This run uses the IHP SG13G2 PDK with a modified .lib file. The gates' delay, capacitance and power values were changed, so the results differ from those of the original IHP SG13G2. The other PDK files (.lef, .gds, wire RC) are unchanged.

## src/rtl/rf_write_arbiter_pkg.sv

```systemverilog
// ---------------------------------------------------------------------------
// rf_write_arbiter_pkg
// Shared types for the register-file write arbiter: register index and data
// word types, the queued write record, the arbiter state encoding and a
// small helper that matches a queued record against a register index.
// ---------------------------------------------------------------------------
package rf_write_arbiter_pkg;

    typedef logic [4:0]  regbits_t;
    typedef logic [31:0] word_t;

    // One queued multicycle result; live=0 means it must never reach the port.
    typedef struct packed {
        logic     live;
        regbits_t wsel;
        word_t    wdat;
    } rf_wr_t;

    typedef enum logic [1:0] {
        IDLE  = 2'd0,
        PEND  = 2'd1,
        DRAIN = 2'd2
    } rfarb_state_t;

    // True when a live record targets register r; r0 never matches.
    function automatic logic wsel_hit(input rf_wr_t e, input regbits_t r);
        return e.live && (e.wsel == r) && (r != '0);
    endfunction

endpackage

```

## src/rtl/rf_write_arbiter_if.sv

```systemverilog
// ---------------------------------------------------------------------------
// rf_write_arbiter_if
// Bundles the pipeline writeback, multicycle result and register-file write
// signals around rf_write_arbiter.
//   pl_wen/pl_wsel/pl_wdat  pipeline WB write request
//   pl_stall                WB must hold its request this cycle
//   mc_valid/mc_wsel/mc_wdat multicycle result, mc_ready = queue can accept
//   rf_wen/rf_wsel/rf_wdat  register file write port
// Optional macro RF_ARB_FWD_EN adds fw_rsel1/2 lookups with fw_hit1/2 and
// fw_dat1/2 results forwarded from the queue.
// Modports: slave (the arbiter), master (WB/MC/RF side).
// ---------------------------------------------------------------------------
interface rf_write_arbiter_if;
    import rf_write_arbiter_pkg::*;

    logic     pl_wen;
    regbits_t pl_wsel;
    word_t    pl_wdat;
    logic     pl_stall;
    logic     mc_valid;
    logic     mc_ready;
    regbits_t mc_wsel;
    word_t    mc_wdat;
    logic     rf_wen;
    regbits_t rf_wsel;
    word_t    rf_wdat;
`ifdef RF_ARB_FWD_EN
    regbits_t fw_rsel1;
    regbits_t fw_rsel2;
    logic     fw_hit1;
    logic     fw_hit2;
    word_t    fw_dat1;
    word_t    fw_dat2;
`endif

    modport slave (
        input  pl_wen, pl_wsel, pl_wdat, mc_valid, mc_wsel, mc_wdat,
        output pl_stall, mc_ready, rf_wen, rf_wsel, rf_wdat
`ifdef RF_ARB_FWD_EN
        ,
        input  fw_rsel1, fw_rsel2,
        output fw_hit1, fw_hit2, fw_dat1, fw_dat2
`endif
    );

    modport master (
        output pl_wen, pl_wsel, pl_wdat, mc_valid, mc_wsel, mc_wdat,
        input  pl_stall, mc_ready, rf_wen, rf_wsel, rf_wdat
`ifdef RF_ARB_FWD_EN
        ,
        output fw_rsel1, fw_rsel2,
        input  fw_hit1, fw_hit2, fw_dat1, fw_dat2
`endif
    );

endinterface

```

## src/rtl/rf_write_arbiter_wb_fifo.sv

```systemverilog
// ---------------------------------------------------------------------------
// rf_wb_fifo
// DEPTH-entry circular buffer of rf_wr_t with per-entry kill by register
// index. A kill also applies to the record pushed in the same cycle.
//   i_clk, i_rst_n      clock, asynchronous active-low reset
//   i_push, i_push_data enqueue (ignored when full)
//   i_pop               dequeue head (ignored when empty)
//   i_kill, i_kill_wsel clear live on every entry targeting i_kill_wsel
//   o_head              head record (valid when !o_empty)
//   o_full, o_empty, o_count  occupancy, all from registered state
//   o_slot              (RF_ARB_FWD_EN) entries oldest-first, live masked
//                       off for unoccupied slots
// ---------------------------------------------------------------------------
module rf_wb_fifo
    import rf_write_arbiter_pkg::*;
#(
    parameter int unsigned DEPTH = 2
) (
    input  logic                   i_clk,
    input  logic                   i_rst_n,
    input  logic                   i_push,
    input  rf_wr_t                 i_push_data,
    input  logic                   i_pop,
    input  logic                   i_kill,
    input  regbits_t               i_kill_wsel,
    output rf_wr_t                 o_head,
    output logic                   o_full,
    output logic                   o_empty,
    output logic [$clog2(DEPTH):0] o_count
`ifdef RF_ARB_FWD_EN
    ,
    output rf_wr_t                 o_slot [DEPTH]
`endif
);
    localparam int unsigned PW = $clog2(DEPTH);
    localparam int unsigned CW = PW + 1;

    rf_wr_t        r_mem [DEPTH];
    logic [PW-1:0] r_wr_ptr;
    logic [PW-1:0] r_rd_ptr;
    logic [CW-1:0] r_count;
    logic          w_do_push;
    logic          w_do_pop;
    rf_wr_t        w_push_entry;

    assign o_full    = (r_count == CW'(DEPTH));
    assign o_empty   = (r_count == '0);
    assign o_count   = r_count;
    assign o_head    = r_mem[r_rd_ptr];
    assign w_do_push = i_push && !o_full;
    assign w_do_pop  = i_pop && !o_empty;

    // A same-cycle pipeline write to the same register is younger, so the
    // incoming record is stored already dead.
    always_comb begin
        w_push_entry      = i_push_data;
        w_push_entry.live = i_push_data.live &&
                            !(i_kill && (i_push_data.wsel == i_kill_wsel));
    end

    always_ff @(posedge i_clk or negedge i_rst_n) begin
        if (!i_rst_n) begin
            for (int unsigned i = 0; i < DEPTH; i++) begin
                r_mem[i] <= '0;
            end
            r_wr_ptr <= '0;
            r_rd_ptr <= '0;
            r_count  <= '0;
        end else begin
            for (int unsigned i = 0; i < DEPTH; i++) begin
                if (i_kill && wsel_hit(r_mem[i], i_kill_wsel)) begin
                    r_mem[i].live <= 1'b0;
                end
            end
            if (w_do_push) begin
                r_mem[r_wr_ptr] <= w_push_entry;
                r_wr_ptr        <= r_wr_ptr + PW'(1);
            end
            if (w_do_pop) begin
                r_rd_ptr <= r_rd_ptr + PW'(1);
            end
            case ({w_do_push, w_do_pop})
                2'b10:   r_count <= r_count + CW'(1);
                2'b01:   r_count <= r_count - CW'(1);
                default: r_count <= r_count;
            endcase
        end
    end

`ifdef RF_ARB_FWD_EN
    always_comb begin
        for (int unsigned i = 0; i < DEPTH; i++) begin
            o_slot[i] = r_mem[r_rd_ptr + PW'(i)];
            if (CW'(i) >= r_count) begin
                o_slot[i].live = 1'b0;
            end
        end
    end
`endif

endmodule

```

## src/rtl/rf_write_arbiter.sv

```systemverilog
// ---------------------------------------------------------------------------
// rf_write_arbiter
// Shares the register file's single write port between the pipeline WB
// stage (priority) and a multicycle unit whose results queue in rf_wb_fifo
// and drain into idle write cycles. A live queue head blocked STARVE_MAX
// times in a row forces a one-cycle DRAIN that stalls WB and retires it.
//   CLK, nRST  clock, asynchronous active-low reset
//   bus        rf_write_arbiter_if.slave: pl_*, mc_*, rf_* (and fw_* when
//              RF_ARB_FWD_EN is defined, forwarding queued values to decode)
// Parameters: DEPTH (power of 2, >=2), STARVE_MAX (>=1).
// ---------------------------------------------------------------------------
module rf_write_arbiter
    import rf_write_arbiter_pkg::*;
#(
    parameter int unsigned DEPTH      = 2,
    parameter int unsigned STARVE_MAX = 4
) (
    input  logic                  CLK,
    input  logic                  nRST,
    rf_write_arbiter_if.slave     bus
);
    localparam int unsigned CW = $clog2(DEPTH) + 1;
    localparam int unsigned SW = (STARVE_MAX > 1) ? $clog2(STARVE_MAX) : 1;

    rfarb_state_t  r_state;
    rfarb_state_t  w_state_nxt;
    logic [SW-1:0] r_starve;
    logic [SW-1:0] w_starve_nxt;
    logic [CW-1:0] w_count;
    logic [CW-1:0] w_count_nxt;
    rf_wr_t        w_head;
    rf_wr_t        w_push_data;
    logic          w_full;
    logic          w_empty;
    logic          w_drain;
    logic          w_head_live;
    logic          w_pl_req;
    logic          w_blocked;
    logic          w_push;
    logic          w_pop;
    logic          w_go_drain;
`ifdef RF_ARB_FWD_EN
    rf_wr_t        w_slot [DEPTH];
`endif

    assign w_drain     = (r_state == DRAIN);
    assign w_head_live = !w_empty && w_head.live;
    // WB request is ignored while stalled; r0 writes never use the port.
    assign w_pl_req    = bus.pl_wen && (bus.pl_wsel != '0) && !w_drain;
    assign w_blocked   = w_head_live && w_pl_req;
    assign w_push      = bus.mc_valid && !w_full;
    // Dead heads pop whenever seen; a live head pops only when it owns the port.
    assign w_pop       = !w_empty && (w_drain || !w_head.live || !w_pl_req);
    assign w_go_drain  = w_blocked && (r_starve == SW'(STARVE_MAX - 1));

    always_comb begin
        w_push_data      = '0;
        w_push_data.live = (bus.mc_wsel != '0);
        w_push_data.wsel = bus.mc_wsel;
        w_push_data.wdat = bus.mc_wdat;
    end

    rf_wb_fifo #(
        .DEPTH (DEPTH)
    ) u_fifo (
        .i_clk       (CLK),
        .i_rst_n     (nRST),
        .i_push      (w_push),
        .i_push_data (w_push_data),
        .i_pop       (w_pop),
        .i_kill      (w_pl_req),
        .i_kill_wsel (bus.pl_wsel),
        .o_head      (w_head),
        .o_full      (w_full),
        .o_empty     (w_empty),
        .o_count     (w_count)
`ifdef RF_ARB_FWD_EN
        ,
        .o_slot      (w_slot)
`endif
    );

    // State register
    always_ff @(posedge CLK or negedge nRST) begin
        if (!nRST) begin
            r_state  <= IDLE;
            r_starve <= '0;
        end else begin
            r_state  <= w_state_nxt;
            r_starve <= w_starve_nxt;
        end
    end

    // Next state; IDLE/PEND simply track occupancy after this cycle's update.
    always_comb begin
        case ({w_push, w_pop})
            2'b10:   w_count_nxt = w_count + CW'(1);
            2'b01:   w_count_nxt = w_count - CW'(1);
            default: w_count_nxt = w_count;
        endcase

        if (w_go_drain) begin
            w_state_nxt = DRAIN;
        end else if (w_count_nxt != '0) begin
            w_state_nxt = PEND;
        end else begin
            w_state_nxt = IDLE;
        end

        w_starve_nxt = r_starve;
        if (w_pop) begin
            w_starve_nxt = '0;
        end else if (w_blocked && (r_starve != SW'(STARVE_MAX - 1))) begin
            w_starve_nxt = r_starve + SW'(1);
        end
    end

    // Outputs
    always_comb begin
        bus.pl_stall = w_drain;
        bus.mc_ready = !w_full;
        bus.rf_wen   = 1'b0;
        bus.rf_wsel  = bus.pl_wsel;
        bus.rf_wdat  = bus.pl_wdat;
        if (w_drain) begin
            bus.rf_wen  = w_head_live;
            bus.rf_wsel = w_head.wsel;
            bus.rf_wdat = w_head.wdat;
        end else if (w_pl_req) begin
            bus.rf_wen  = 1'b1;
        end else if (w_head_live) begin
            bus.rf_wen  = 1'b1;
            bus.rf_wsel = w_head.wsel;
            bus.rf_wdat = w_head.wdat;
        end
    end

`ifdef RF_ARB_FWD_EN
    // Slots are oldest-first, so the last match is the youngest.
    always_comb begin
        bus.fw_hit1 = 1'b0;
        bus.fw_dat1 = '0;
        bus.fw_hit2 = 1'b0;
        bus.fw_dat2 = '0;
        for (int unsigned i = 0; i < DEPTH; i++) begin
            if (wsel_hit(w_slot[i], bus.fw_rsel1)) begin
                bus.fw_hit1 = 1'b1;
                bus.fw_dat1 = w_slot[i].wdat;
            end
            if (wsel_hit(w_slot[i], bus.fw_rsel2)) begin
                bus.fw_hit2 = 1'b1;
                bus.fw_dat2 = w_slot[i].wdat;
            end
        end
    end
`endif

endmodule

```

## src/flat_wrapper.sv

```systemverilog
// flat-port wrapper written by rule: the top's interface ports become plain ports
module rf_write_arbiter_flat import rf_write_arbiter_pkg::*;
#(
    parameter int unsigned DEPTH      = 2,
    parameter int unsigned STARVE_MAX = 4
)
  (CLK, nRST, bus_pl_wen, bus_pl_wsel, bus_pl_wdat, bus_mc_valid, bus_mc_wsel, bus_mc_wdat, bus_pl_stall, bus_mc_ready, bus_rf_wen, bus_rf_wsel, bus_rf_wdat);
  rf_write_arbiter_if bus_i ();
  input  logic CLK;
  input  logic nRST;
  input wire logic [$bits(bus_i.pl_wen)-1:0] bus_pl_wen;
  input wire logic [$bits(bus_i.pl_wsel)-1:0] bus_pl_wsel;
  input wire logic [$bits(bus_i.pl_wdat)-1:0] bus_pl_wdat;
  input wire logic [$bits(bus_i.mc_valid)-1:0] bus_mc_valid;
  input wire logic [$bits(bus_i.mc_wsel)-1:0] bus_mc_wsel;
  input wire logic [$bits(bus_i.mc_wdat)-1:0] bus_mc_wdat;
  output wire logic [$bits(bus_i.pl_stall)-1:0] bus_pl_stall;
  output wire logic [$bits(bus_i.mc_ready)-1:0] bus_mc_ready;
  output wire logic [$bits(bus_i.rf_wen)-1:0] bus_rf_wen;
  output wire logic [$bits(bus_i.rf_wsel)-1:0] bus_rf_wsel;
  output wire logic [$bits(bus_i.rf_wdat)-1:0] bus_rf_wdat;
  assign bus_i.pl_wen = bus_pl_wen;
  assign bus_i.pl_wsel = bus_pl_wsel;
  assign bus_i.pl_wdat = bus_pl_wdat;
  assign bus_i.mc_valid = bus_mc_valid;
  assign bus_i.mc_wsel = bus_mc_wsel;
  assign bus_i.mc_wdat = bus_mc_wdat;
  assign bus_pl_stall = bus_i.pl_stall;
  assign bus_mc_ready = bus_i.mc_ready;
  assign bus_rf_wen = bus_i.rf_wen;
  assign bus_rf_wsel = bus_i.rf_wsel;
  assign bus_rf_wdat = bus_i.rf_wdat;
  rf_write_arbiter #(.DEPTH(DEPTH), .STARVE_MAX(STARVE_MAX)) u_core (.CLK(CLK), .nRST(nRST), .bus(bus_i));
endmodule
```

## config.mk

```make
export PLATFORM = ihp-sg13g2
export DESIGN_NAME = rf_write_arbiter_flat
export DESIGN_NICKNAME = d
export VERILOG_FILES = /design/src/rtl/rf_write_arbiter_pkg.sv /design/src/rtl/rf_write_arbiter_if.sv /design/src/rtl/rf_write_arbiter_wb_fifo.sv /design/src/rtl/rf_write_arbiter.sv /design/src/flat_wrapper.sv
export SDC_FILE = /design/constraint.sdc
export NUM_CORES = 1
export LEC_CHECK = 0
export ABC_CLOCK_PERIOD_IN_PS = 1400
export BUFFER_PORTS_ARGS = -buffer_cell sg13g2_buf_2
export CAP_MARGIN = 15
export CORE_MARGIN = 20
export CORE_UTILIZATION = 40
export CTS_CLUSTER_DIAMETER = 150
export DETAILED_ROUTE_END_ITERATION = 10
export LIB_FILES = /design/modified/sg13g2_stdcell_typ_1p20V_25C.lib
export PLACE_DENSITY = 0.66
export SLEW_MARGIN = 20
export SYNTH_ARGS = -nofsm -noshare
export SYNTH_HDL_FRONTEND = slang
export SYNTH_HIERARCHICAL = 1
export SYNTH_SLANG_ARGS = --single-unit
```

## constraint.sdc

```tcl
create_clock -name CLK -period 1.4 [get_ports CLK]
set_input_delay 0.21 -clock CLK [delete_from_list [all_inputs] [get_ports CLK]]
set_output_delay 0.21 -clock CLK [all_outputs]
set_load 0.02 [all_outputs]
```

## ihp-sg13g2_excerpts/config.mk

```make
# Excerpt of ihp-sg13g2/config.mk
# A value set with ?= is a default, which the design's own settings replace.
export DONT_USE_CELLS += \
sg13g2_lgcp_1 \
sg13g2_sighold \
sg13g2_slgcp_1 \
sg13g2_dfrbp_2
export CORE_MARGIN ?= 17.5
export PLACE_DENSITY ?= 0.65
export MIN_ROUTING_LAYER    ?= Metal2
export MAX_ROUTING_LAYER    ?= Metal5
```

## ihp-sg13g2_excerpts/tech.lef

```lef
# Excerpt of ihp-sg13g2/lef/sg13g2_tech.lef
LAYER Metal2
  TYPE ROUTING ;
  DIRECTION VERTICAL ;
  PITCH 0.48 ;
  WIDTH 0.20 ;
END Metal2
LAYER Metal3
  TYPE ROUTING ;
  DIRECTION HORIZONTAL ;
  PITCH 0.42 ;
  WIDTH 0.20 ;
END Metal3
LAYER Metal4
  TYPE ROUTING ;
  DIRECTION VERTICAL ;
  PITCH 0.48 ;
  WIDTH 0.20 ;
END Metal4
LAYER Metal5
  TYPE ROUTING ;
  DIRECTION HORIZONTAL ;
  PITCH 0.42 ;
  WIDTH 0.20 ;
END Metal5
# Excerpt of ihp-sg13g2/lef/sg13g2_stdcell.lef
SITE CoreSite
  CLASS CORE ;
  SIZE 0.48 BY 3.78 ;
END CoreSite
```

## ihp-sg13g2_excerpts/setRC.tcl

```tcl
# Excerpt of ihp-sg13g2/setRC.tcl
# kohm/um and pF/um, for estimates until the routed wires are extracted.
set_layer_rc -layer Metal2 -resistance 2.53519E-03 -capacitance 1.69121E-04
set_layer_rc -layer Metal3 -resistance 1.54329E-03 -capacitance 1.82832E-04
set_layer_rc -layer Metal4 -resistance 6.31424E-04 -capacitance 1.66454E-04
set_layer_rc -layer Metal5 -resistance 6.84051E-04 -capacitance 8.57431E-05
set_wire_rc -signal -resistance 2.07259E-03 -capacitance 1.73072E-04
set_wire_rc -clock -resistance 2.48603E-03 -capacitance 1.44812E-04
```

## ihp-sg13g2_excerpts/modified/cells.lib

```liberty
/* Modified .lib (not the original IHP SG13G2 values) */
/* An excerpt, not the whole library; the values are the modified ones that the flow read. Cells:
   for some kinds of gate, the type with the most total area after synthesis of run 1. Some cells of
   the worst setup path after synthesis of run 1 are included. Delay tables are given for some arcs
   of that path, cut to the rows and columns near its slews and loads. Where several tables fit an
   arc's edges, the slowest sets its delay; tables that set no delay on this path are left out. The
   other tables are samples, cut to their first index points. Everything else is left out. */
/* /design/modified/sg13g2_stdcell_typ_1p20V_25C.lib (modified) */
library (sg13g2_stdcell_typ_1p20V_25C) {
  delay_model : table_lookup;
  capacitive_load_unit (1,pf);
  leakage_power_unit : "1pW";
  time_unit : "1ns";
  voltage_unit : "1V";
  input_threshold_pct_fall : 50;
  input_threshold_pct_rise : 50;
  nom_voltage : 1.2;
  output_threshold_pct_fall : 50;
  output_threshold_pct_rise : 50;
  slew_lower_threshold_pct_fall : 20;
  slew_lower_threshold_pct_rise : 20;
  slew_upper_threshold_pct_fall : 80;
  slew_upper_threshold_pct_rise : 80;
  power_lut_template (POWER_7x7ds1) {
    variable_1 : input_transition_time;
    variable_2 : total_output_net_capacitance;
  }
  lu_table_template (TIMING_DELAY_7x7ds1) {
    variable_1 : input_net_transition;
    variable_2 : total_output_net_capacitance;
  }
  power_lut_template (passive_POWER_7x1ds1) {
    variable_1 : input_transition_time;
  }
  cell (sg13g2_a21oi_1) {
    area : 9.072;
    cell_leakage_power : 73.2653;
    pin (Y) {
      direction : "output";
      function : "!((A1*A2)+B1)";
    }
    pin (A1) {
      direction : "input";
      capacitance : 0.00232072;
    }
    pin (A2) {
      direction : "input";
      capacitance : 0.00234811;
    }
    pin (B1) {
      direction : "input";
      capacitance : 0.00221628;
    }
  }
  cell (sg13g2_a21oi_2) {
    area : 14.5152;
    pin (Y) {
      direction : "output";
      function : "!((A1*A2)+B1)";
      timing () {
        related_pin : "A2";
        timing_sense : negative_unate;
        timing_type : combinational;
        cell_rise (TIMING_DELAY_7x7ds1) {
          index_1 ("0.0186, 0.0966");
          index_2 ("0.001, 0.0468");
          values ( \
            "0.055075, 0.200581", \
            "0.0848325, 0.236364" \
          );
        }
      }
    }
    pin (A1) {
      direction : "input";
      capacitance : 0.00447604;
    }
    pin (A2) {
      direction : "input";
      capacitance : 0.00468182;
    }
    pin (B1) {
      direction : "input";
      capacitance : 0.00434288;
    }
  }
  cell (sg13g2_and4_1) {
    area : 14.5152;
    cell_leakage_power : 86.5881;
    pin (X) {
      direction : "output";
      function : "(A*B*C*D)";
      timing () {
        related_pin : "A";
        timing_sense : positive_unate;
        timing_type : combinational;
        cell_rise (TIMING_DELAY_7x7ds1) {
          index_1 ("0.0186, 0.0966, 0.174");
          index_2 ("0.001, 0.0234, 0.039");
          values ( \
            "0.129713, 0.224181, 0.276129", \
            "0.164, 0.259251, 0.311106", \
            "0.192004, 0.2883, 0.340501" \
          );
        }
      }
    }
    pin (A) {
      direction : "input";
      capacitance : 0.00244086;
    }
    pin (B) {
      direction : "input";
      capacitance : 0.00257066;
    }
    pin (C) {
      direction : "input";
      capacitance : 0.00256593;
    }
    pin (D) {
      direction : "input";
      capacitance : 0.00257412;
    }
  }
  cell (sg13g2_buf_16) {
    area : 45.36;
    cell_leakage_power : 914.357;
    pin (X) {
      direction : "output";
      function : "A";
      timing () {
        related_pin : "A";
        timing_sense : positive_unate;
        timing_type : combinational;
        cell_rise (TIMING_DELAY_7x7ds1) {
          index_1 ("0.0186, 0.0966");
          index_2 ("0.001, 0.3744");
          values ( \
            "0.057089, 0.132541", \
            "0.0954822, 0.172152" \
          );
        }
      }
      internal_power () {
        related_pin : "A";
        rise_power (POWER_7x7ds1) {
          index_1 ("0.0186, 0.0966");
          index_2 ("0.001, 0.3744");
          values ( \
            "0.072515, 0.0806972", \
            "0.0713747, 0.0770539" \
          );
        }
      }
    }
    pin (A) {
      direction : "input";
      capacitance : 0.0136399;
    }
  }
  cell (sg13g2_buf_2) {
    area : 9.072;
    pin (X) {
      direction : "output";
      function : "A";
      timing () {
        related_pin : "A";
        timing_sense : positive_unate;
        timing_type : combinational;
        cell_rise (TIMING_DELAY_7x7ds1) {
          index_1 ("0.0186, 0.0966");
          index_2 ("0.001, 0.0468");
          values ( \
            "0.0571897, 0.128726", \
            "0.0953786, 0.168017" \
          );
        }
      }
    }
    pin (A) {
      direction : "input";
      capacitance : 0.00209541;
    }
  }
  cell (sg13g2_buf_8) {
    area : 23.5872;
    pin (X) {
      direction : "output";
      function : "A";
      timing () {
        related_pin : "A";
        timing_sense : positive_unate;
        timing_type : combinational;
        cell_rise (TIMING_DELAY_7x7ds1) {
          index_1 ("0.0186, 0.0966, 0.174");
          index_2 ("0.001, 0.1872, 0.312");
          values ( \
            "0.0569878, 0.131285, 0.17603", \
            "0.0955521, 0.171049, 0.215641", \
            "0.120642, 0.198141, 0.242638" \
          );
        }
      }
    }
    pin (A) {
      direction : "input";
      capacitance : 0.00685262;
    }
  }
  cell (sg13g2_dfrbpq_1) {
    area : 48.9888;
    cell_leakage_power : 459.464;
    pin (Q) {
      direction : "output";
      function : "IQ";
      timing () {
        related_pin : "CLK";
        timing_sense : non_unate;
        timing_type : rising_edge;
        cell_rise (TIMING_DELAY_7x7ds1) {
          index_1 ("0.0186, 0.0966, 0.174");
          index_2 ("0.001, 0.0234, 0.039");
          values ( \
            "0.12505, 0.177245, 0.211898", \
            "0.155106, 0.207762, 0.242507", \
            "0.175642, 0.2282, 0.262937" \
          );
        }
      }
    }
    pin (CLK) {
      direction : "input";
      capacitance : 0.00213265;
      internal_power () {
        rise_power (passive_POWER_7x1ds1) {
          index_1 ("0.0186, 0.0966, 0.174");
          values ( \
            "0.00706995, 0.00682272, 0.00683962" \
          );
        }
      }
    }
    pin (D) {
      direction : "input";
      capacitance : 0.00109311;
    }
    pin (RESET_B) {
      direction : "input";
      capacitance : 0.00391673;
    }
    ff (IQ,IQN) {
      clear : "RESET_B'";
      clocked_on : "CLK";
      next_state : "D";
    }
  }
  cell (sg13g2_inv_1) {
    area : 5.4432;
    cell_leakage_power : 57.3329;
    pin (Y) {
      direction : "output";
      function : "!(A)";
      timing () {
        related_pin : "A";
        timing_sense : negative_unate;
        timing_type : combinational;
        cell_rise (TIMING_DELAY_7x7ds1) {
          index_1 ("0.0186, 0.0966");
          index_2 ("0.001, 0.0234, 0.039");
          values ( \
            "0.0156292, 0.0645216, 0.0973841", \
            "0.0302734, 0.096808, 0.13098" \
          );
        }
      }
    }
    pin (A) {
      direction : "input";
      capacitance : 0.00240866;
    }
  }
  cell (sg13g2_mux2_1) {
    area : 18.144;
    cell_leakage_power : 140.413;
    pin (X) {
      direction : "output";
      function : "(!S*A0)+(S*A1)";
      timing () {
        related_pin : "S";
        timing_sense : negative_unate;
        timing_type : combinational;
        when : "(A0 * !A1)";
        cell_fall (TIMING_DELAY_7x7ds1) {
          index_1 ("0.0186, 0.0966, 0.174");
          index_2 ("0.001, 0.0234");
          values ( \
            "0.145537, 0.214918", \
            "0.180592, 0.249897", \
            "0.202929, 0.272111" \
          );
        }
      }
      internal_power () {
        related_pin : "S";
        rise_power (POWER_7x7ds1) {
          index_1 ("0.0186, 0.0966, 0.174");
          index_2 ("0.001, 0.0234");
          values ( \
            "0.0061722, 0.00643101", \
            "0.00611009, 0.00635578", \
            "0.00608888, 0.00628642" \
          );
        }
      }
    }
    pin (A0) {
      direction : "input";
      capacitance : 0.00266933;
    }
    pin (A1) {
      direction : "input";
      capacitance : 0.00276923;
    }
    pin (S) {
      direction : "input";
      capacitance : 0.0048483;
    }
  }
  cell (sg13g2_nand2b_1) {
    area : 9.072;
    cell_leakage_power : 69.4537;
    pin (Y) {
      direction : "output";
      function : "!(!A_N*B)";
      timing () {
        related_pin : "A_N";
        timing_sense : positive_unate;
        timing_type : combinational;
        cell_rise (TIMING_DELAY_7x7ds1) {
          index_1 ("0.0186, 0.0966");
          index_2 ("0.001, 0.0234");
          values ( \
            "0.0338584, 0.0764159", \
            "0.0555367, 0.0984653" \
          );
        }
      }
    }
    pin (A_N) {
      direction : "input";
      capacitance : 0.00186101;
    }
    pin (B) {
      direction : "input";
      capacitance : 0.00251106;
    }
  }
  cell (sg13g2_nor2b_2) {
    area : 12.7008;
    pin (Y) {
      direction : "output";
      function : "!(A+!B_N)";
      timing () {
        related_pin : "B_N";
        timing_sense : positive_unate;
        timing_type : combinational;
        cell_fall (TIMING_DELAY_7x7ds1) {
          index_1 ("0.0186, 0.0966, 0.174");
          index_2 ("0.001, 0.0468");
          values ( \
            "0.0525372, 0.0973327", \
            "0.08013, 0.125713", \
            "0.0986115, 0.145241" \
          );
        }
      }
    }
    pin (A) {
      direction : "input";
      capacitance : 0.00533135;
    }
    pin (B_N) {
      direction : "input";
      capacitance : 0.00251964;
    }
  }
  cell (sg13g2_nor4_1) {
    area : 10.8864;
    cell_leakage_power : 93.7761;
    pin (Y) {
      direction : "output";
      function : "!(A+B+C+D)";
    }
    pin (A) {
      direction : "input";
      capacitance : 0.00280754;
    }
    pin (B) {
      direction : "input";
      capacitance : 0.00282282;
    }
    pin (C) {
      direction : "input";
      capacitance : 0.00279399;
    }
    pin (D) {
      direction : "input";
      capacitance : 0.00266263;
    }
  }
  cell (sg13g2_o21ai_1) {
    area : 9.072;
    cell_leakage_power : 63.32;
    pin (Y) {
      direction : "output";
      function : "!((A1+A2)*B1)";
      timing () {
        related_pin : "A1";
        timing_sense : negative_unate;
        timing_type : combinational;
        cell_rise (TIMING_DELAY_7x7ds1) {
          index_1 ("0.0186, 0.0966");
          index_2 ("0.001, 0.0234");
          values ( \
            "0.0594889, 0.199028", \
            "0.08486, 0.227868" \
          );
        }
      }
    }
    pin (A1) {
      direction : "input";
      capacitance : 0.00262981;
    }
    pin (A2) {
      direction : "input";
      capacitance : 0.00260567;
    }
    pin (B1) {
      direction : "input";
      capacitance : 0.00250351;
    }
  }
  cell (sg13g2_or2_1) {
    area : 9.072;
    cell_leakage_power : 97.6607;
    pin (X) {
      direction : "output";
      function : "(A+B)";
      timing () {
        related_pin : "A";
        timing_sense : positive_unate;
        timing_type : combinational;
        cell_rise (TIMING_DELAY_7x7ds1) {
          index_1 ("0.0186, 0.0966, 0.174");
          index_2 ("0.001, 0.0234");
          values ( \
            "0.054112, 0.117447", \
            "0.0897892, 0.153627", \
            "0.112797, 0.177469" \
          );
        }
      }
    }
    pin (A) {
      direction : "input";
      capacitance : 0.00202437;
    }
    pin (B) {
      direction : "input";
      capacitance : 0.00188364;
    }
  }
  cell (sg13g2_xnor2_1) {
    area : 14.5152;
    cell_leakage_power : 95.4358;
    pin (Y) {
      direction : "output";
      function : "!(A^B)";
      timing () {
        related_pin : "A";
        timing_sense : non_unate;
        timing_type : combinational;
        cell_rise (TIMING_DELAY_7x7ds1) {
          index_1 ("0.0186, 0.0966");
          index_2 ("0.001, 0.0234, 0.039");
          values ( \
            "0.0478686, 0.164045, 0.243185", \
            "0.0721053, 0.192353, 0.271814" \
          );
        }
      }
    }
    pin (A) {
      direction : "input";
      capacitance : 0.00460987;
    }
    pin (B) {
      direction : "input";
      capacitance : 0.00417241;
    }
  }
}
```

Results with the modified .lib:
# Use of the excerpt's cells after synthesis of run 1
# synth_cells_by_type
lib_cell	n	total_area_um2
dfrbpq_1	84	4115.1
mux2_1	150	2721.6
buf_16	5	226.8
xnor2_1	12	174.2
buf_8	6	141.5
o21ai_1	10	90.7
nor4_1	7	76.2
a21oi_1	5	45.4
nand2b_1	5	45.4
inv_1	8	43.5
buf_2	4	36.3
a21oi_2	2	29.0
or2_1	2	18.1
and4_1	1	14.5
nor2b_2	1	12.7
types not in the excerpt (18)	41	433.6
total	343	8224.7

# Cell delays on the worst setup path before layout of run 1
# OpenSTA, ideal clock, no wires.
# synth_path_start
path_type	reg2out
launch_clk_at_ns	0.0000
# synth_path_arcs
lib_cell	pins	edge_in_out	input_transition_ns	fanout	load_cap_pF	arc_delay_ns	t_out_ns
dfrbpq_1	CLK to Q	rise to rise	0.0000	3	0.0058	0.1290	0.1290
buf_2	A to X	rise to rise	0.0285	10	0.0462	0.1327	0.2617
mux2_1	S to X	rise to fall	0.1050	6	0.0174	0.2339	0.4956
nor2b_2	B_N to Y	fall to fall	0.0795	3	0.0088	0.0818	0.5775
a21oi_2	A2 to Y	fall to rise	0.0247	1	0.0070	0.0764	0.6539
buf_8	A to X	rise to rise	0.0680	10	0.0758	0.1116	0.7654
buf_16	A to X	rise to rise	0.0532	10	0.0489	0.0839	0.8493
mux2_1	S to X	rise to fall	0.0282	1	0.0200	0.2087	1.0580
# synth_path_end
t_arrival_ns	1.0580
t_required_ns	1.1900
path_slack_ns	0.1320

Results with the modified .lib:
==> results.tsv, run 1 <==
stage	metric	value	unit
run_status	outcome	complete, but fails checks	
run_status	violations	max-fanout violations, negative setup slack	
placement	portBuffers	117	
routing	vias	3109	
floorplanning	die_h	183	um
synth	synth_cell_types	33	
synth	synth_ff_type	dfrbpq_1	
cts	clockBufferDepth	2	
synth	synth.top_cells.by_count	mux2_1, dfrbpq_1, xnor2_1, o21ai_1, inv_1	
synth	synth_top_area_share	50.0	%
routing	metal2Wirelength	8940	um
cts	htreeDepth	4	
routing	drt-initial-drc-count	123	
synth	synthCells	343	
sta	setup_viol	37	
sta	period_needed	1.47	ns
routing	maxUsedRoutingLayer	Metal4	
sta	drv_fanout	1	
floorplanning	rows	37	
power	peakVddDrop	18200	uV
critical_path	cp_slowest_stage_delay	0.18	ns
sta	fin_worst_skew	0.00219	ns
critical_path	cp_max_fo	8	
sta	layout_setup_ws	-0.0706	ns
floorplanning	num_io_pins	118	
finish	final_util	55.2	%
critical_path	slowest_stage	mux2_1	
placement	place_ws	0.0246	ns
synth	synth.net_count	421	
routing	route.detailed.drc	0	
critical_path	regToRegSetupSlack	0.17	ns
cts	cts_sinks	84	
finish	area_delta_synth_final	34.4	%
sta	finalHoldViolCount	0	
floorplanning	start_util	41.1	%
finish	diodes	0	
synth	yosysSeqAreaShare	50.0	%
cts	cts_made_buffers	17	
synth	synthesis.area	8220	sq um
synth	syn_avg_cell_area	24.0	sq um
cts	postCtsHoldBufs	0	
job	drv_cap	0	
cts	cts_root_buf	buf_8	
grt	overflow	0	
hold_path	hold_path_class	primary input to register	
routing	wl_per_cell	29.6	um
sta	grt_setup_unrepaired	yes	
routing	ant_nets	0	
critical_path	critPathKind	register to primary output	
sta	maxSlewViolCount	0	
sta	holdWs	0.129	ns
routing	vias_per_cell	5.75	
floorplanning	die_area	33600	sq um
finish	layout.nets	609	
grt	grt_max_degree	17	
power	leakage	412	nW
floorplanning	core	20000	sq um
synth	ys_ff_latch	84	
sta	worst_pin_slew	0.441	ns
synth	ys_warn_count	5	
critical_path	crit_top_cell	buf_8	
critical_path	start_kind	register	
routing	first_pass_iters	4	
routing	dr_wl_metal3	6930	um
power	totalPowerFinal	0.0101	W
sta	fin_tns_setup	-1.97	ns
grt	antenna_found_initial	0	
critical_path	worstPathRequired	1.19	ns
cts	clkLatencyLatePin	0.27	ns
critical_path	endpoint_kind	primary output	
sta	max_slew_margin	82.4	%
grt	track_usage	6.49	%
grt	grt_pass1_wl	24500	um
sta	fmax	680	MHz
placement	place_congestion	0.534	
floorplanning	taps	0	
floorplanning	die_x	183	um
cts	clk_pin_slew	0.03	ns
cts	cts_tree	built	
synth	synth_most_common_cell	mux2_1	
grt	grt_pass1_vias	3575	
sta	fin_crit_sh	105	%
placement	dp_hpwl	12500	um
power	cellPowerDensity	913	nW/um^2
synth	yosysTopAreaCell	dfrbpq_1	
critical_path	worst_ep_arrival_time	1.26	ns
critical_path	crit_chain	mux2_1 -> nor2b_2 -> a21oi_2 -> buf_8 -> buf_8 -> mux2_1 -> buf_8	
synth	synthTopCellsByArea	dfrbpq_1, mux2_1, buf_16, xnor2_1, buf_8	
finish	drive_gt1_share	33.5	%
routing	routed_wl	16000	um
routing	metal4_length	144	um
==> cell usage in the layout (no fill, tap or decap) <==
master	count
or2_1	2
a221oi_1	2
nor2b_2	1
xnor2_1	12
mux2_1	150
nand3_1	5
buf_1	46
nor4_2	1
or4_1	1
and4_1	1
a21oi_1	5
nand2b_1	5
nor4_1	7
a21oi_2	2
and2_1	1
buf_2	102
nand4_1	3
nor3_2	1
nand2_1	3
a21o_2	1
nand2b_2	1
inv_2	1
buf_8	47
dfrbpq_1	83
xor2_1	4
nor2b_1	2
buf_4	2
inv_1	8
nor2_1	6
inv_4	2
dfrbpq_2	1
nor3_1	4
buf_16	19
o21ai_1	10
==> layer usage <==
layer	vias up	GRT usage [%]
Metal4	0	0.0941
Metal1	1698	-
Metal2	1391	16.4
Metal5	-	0
Metal3	20	10.2
==> report_power, final <==
group          switching (W)  internal, W  total, W
Clock               0.000643      0.00184   0.00249
Combinational        0.00159      0.00250   0.00408
Sequential          0.000395      0.00313   0.00352
Total                0.00262      0.00747    0.0101
==> what timing repair did <==
action | CTS | global route
setup buffers | 4 | 2
setup endpoints to repair | 37 | 46
gates resized for setup | 68 | 8
pin swaps | 1 | 1
==> final timing paths <==
| path | start | endpoint | cells past startpoint |
|---|---|---|---|
| setup / recovery | u_core/u_fifo/r_rd_ptr | bus_rf_wsel[2] | 7 |
| hold / removal | bus_mc_wdat[11] | u_core/u_fifo/r_mem[49] | 2 |
| setup reg to reg | u_core/u_fifo/o_count[0] | u_core/u_fifo/r_mem[2] | 7 |
| hold reg to reg | u_core/u_fifo/r_mem[37] | u_core/u_fifo/r_mem[37] | 2 |
| max in group asynchronous | nRST | u_core/u_fifo/r_mem[62] | 3 |
| min in group asynchronous | nRST | u_core/r_starve[1] | 1 |
==> flip-flops by register name, indices dropped and copies added, names as in the netlist <==
signal and count:
u_core/u_fifo/r_mem 76, u_core/r_starve 2, u_core/r_state 2, u_core/u_fifo/o_count 2, u_core/u_fifo/r_rd_ptr 1, u_core/u_fifo/r_wr_ptr 1
==> through the flow <==
| stage | std cells | cell area, sq um |
|---|---|---|
| global route | 541 | 11100 |
| floorplan | 343 | 8220 |
| CTS | 539 | 11000 |
| global placement | 506 | 9330 |
| detailed placement | 506 | 9330 |
| finish | 541 | 11100 |
==> critical path, delay by kind of cell (launching register included) <==
| family | cells | cell delay [ns] |
|---|---|---|
| AO/OA/AOI/OAI | 1 | 0.10 |
| multiplexers | 2 | 0.36 |
| AND/OR/NAND/NOR | 1 | 0.08 |
| buffers and inverters | 3 | 0.30 |
| flip-flops | 1 | 0.15 |
==> cell type report <==
cell class,instances,area [sq um]
clock buffers,29,858
fillers,1037,8950
inverters,11,72.6
multi-input cells,230,3600
flip-flops and latches,84,4120
repair buffers,187,2400
==> cell families after synthesis <==
kind of cell	after synthesis	share of synthesized area, %
AO/OA/AOI/OAI	20	2.54
XOR/XNOR	16	2.82
buffers and inverters	29	6.15
flip-flops	84	50.0
multiplexers	150	33.1
AND/OR/NAND/NOR	44	5.36
Power figures use the tool's default switching activity.
==> run 2: changes to the inputs <==
Settings changed: CORE_UTILIZATION 40 to 45, PLACE_DENSITY 0.66 to 0.72.
Results with the modified .lib:
==> run 2 against run 1 <==
The run still ends with max-fanout violations, negative setup slack unresolved. Sequential share of layout area is 1.6 points higher. Sequential power hardly changed. Global-route usage is 0.69 points higher. Via count is 0.93% higher. Clock skew hardly changed. Worst setup slack worse by 0.090 ns. Sequential cell count stayed put. Non-clock buffer count is 1 lower. Critical path type unchanged. Highest routed layer unchanged.
==> results.tsv, run 2 (synthesized netlist as in run 1, its figures left out) <==
stage	metric	value	unit
finish	regArea	4120	sq um
cts	cts_root_buf	buf_4	
sta	maxSlewViolCount	0	
routing	route.detailed.drc	0	
cts	htreeDepth	4	
cts	cts_tree	built	
sta	fmax	641	MHz
placement	dp_hpwl	13000	um
finish	fillerInstances	906	
routing	routed_wl	16300	um
placement	place_congestion	0.527	
finish	largest_reg_flops	76	
power	leakage	340	nW
critical_path	slowest_stage	mux2_1	
sta	period_needed	1.56	ns
cts	cts_made_buffers	17	
routing	wl_per_cell	30.3	um
floorplanning	die_x	175	um
floorplanning	die_area	30700	sq um
cts	clkLatencyLatePin	0.31	ns
finish	drive_gt1_share	32.6	%
routing	ant_nets	0	
critical_path	start_kind	register	
finish	regMostFlops	u_core/u_fifo/r_mem	
routing	vias	3138	
floorplanning	core	17800	sq um
cts	clk_pin_slew	0.03	ns
sta	drv_fanout	1	
critical_path	endpoint_kind	primary output	
critical_path	cp_max_fo	4	
finish	layout.nets	608	
run_status	outcome	complete, but fails checks	
floorplanning	num_io_pins	118	
sta	layout_setup_ws	-0.161	ns
critical_path	cp_slowest_stage_delay	0.19	ns
placement	place_ws	-0.0297	ns
cts	clockBufferDepth	2	
floorplanning	rows	35	
floorplanning	taps	0	
sta	fin_worst_skew	0.00255	ns
grt	track_usage	7.19	%
cts	cts_sinks	84	
floorplanning	start_util	46.1	%
grt	overflow	0	
power	peakVddDrop	7290	uV
placement	portBuffers	117	
finish	layout_common_cells	mux2_1, buf_2, dfrbpq_1	
sta	max_slew_margin	86.5	%
critical_path	critPathKind	register to primary output	
job	drv_cap	0	
sta	grt_setup_unrepaired	yes	
grt	grt_pass1_wl	24700	um
placement	dp_cells	502	
sta	worst_pin_slew	0.338	ns
finish	multi_input_area	3600	sq um
finish	layout_commonest_cell	mux2_1	
finish	stdcell_count	540	
critical_path	crit_chain	mux2_1 -> nor2b_2 -> a21oi_2 -> buf_8 -> buf_1 -> mux2_1 -> buf_2	
critical_path	worst_ep_arrival_time	1.35	ns
routing	vias_per_cell	5.81	
sta	setup_viol	37	
critical_path	crit_top_cell	mux2_1	
grt	grt_max_degree	17	
sta	finalHoldViolCount	0	
run_status	violations	max-fanout violations, negative setup slack	
grt	grt_pass1_vias	3521	
sta	fin_crit_sh	111	%
critical_path	worstPathRequired	1.19	ns
hold_path	hold_path_class	primary input to register	
finish	diodes	0	
floorplanning	die_h	175	um
grt	antenna_found_initial	0	
power	cellPowerDensity	856	nW/um^2
finish	area_delta_synth_final	28.7	%
routing	drt-initial-drc-count	100	
routing	first_pass_iters	4	
[run 2: changes by cell type in the layout (fill, tap and decap cells not counted), sizes merged]
cell	change
buf	-1
[run 2: cell type report]
type | count | area share [%]
Inverter | 11 | 0.686
Timing Repair Buffer | 186 | 21.6
Clock buffer | 29 | 4.73
Multi-Input combinational cell | 230 | 34.0
Sequential cell | 84 | 38.9
[run 2: metal layers]
| metal | global-route usage [%] | wire, um | up-vias |
|---|---|---|---|
| Metal3 | 9.75 | 6310 | 35 |
| Metal2 | 20.3 | 9890 | 1407 |
| Metal4 | 0 | 149 | 0 |
| Metal5 | 0 | 0 | - |
| Metal1 | - | - | 1696 |
[run 2: critical path: cells and delay by family (launching register included)]
family                 cells  cell delay, ns
muxes                      2            0.37
buffers and inverters      3            0.32
DFF                        1            0.16
AOI/OAI and AO/OA          1            0.13
and+or+nand+nor            1            0.08
[run 2: stage by stage]
stage | total power [W] | cell area, sq um | utilization [%] | hold slack [ns] | TNS (ns)
floorplan | 0.00598 | 8220 | - | 0.203 | 0
global placement | 0.00661 | 9300 | 52.1 | 0.221 | 0
global route | 0.00961 | 10600 | 59.3 | 0.0529 | -8.61
CTS | 0.00903 | 10500 | 58.7 | 0.0706 | -4.92
finish | 0.00906 | 10600 | 59.3 | 0.0857 | -5.09
detailed placement | 0.00675 | 9300 | 52.1 | 0.219 | -0.146
[run 2: worst paths after layout]
path                                           end                     start  cells after the start  slack [ns]
max                                 bus_rf_wsel[2]    u_core/u_fifo/r_rd_ptr                      7       -0.16
min                        u_core/u_fifo/r_mem[51]           bus_mc_wdat[13]                      2        0.09
max reg2reg                u_core/u_fifo/r_mem[47]  u_core/u_fifo/o_count[0]                      9        0.13
min reg2reg                u_core/u_fifo/r_mem[37]   u_core/u_fifo/r_mem[37]                      2        0.23
max in group asynchronous  u_core/u_fifo/r_mem[10]                      nRST                      3        0.82
min in group asynchronous   u_core/u_fifo/r_mem[4]                      nRST                      1        0.12
[run 2: what timing repair did]
item,CTS,global route
pin swaps,1,2
hold buffers,0,0
setup endpoints to repair,37,46
gates resized for setup,59,7
setup buffers,6,3
[run 2: power breakdown]
group / switching (W) / internal [W] / total, W
combinational: 0.00160 / 0.00239 / 0.00399
clock: 0.000520 / 0.00101 / 0.00153
sequential: 0.000423 / 0.00312 / 0.00355
total: 0.00254 / 0.00652 / 0.00906
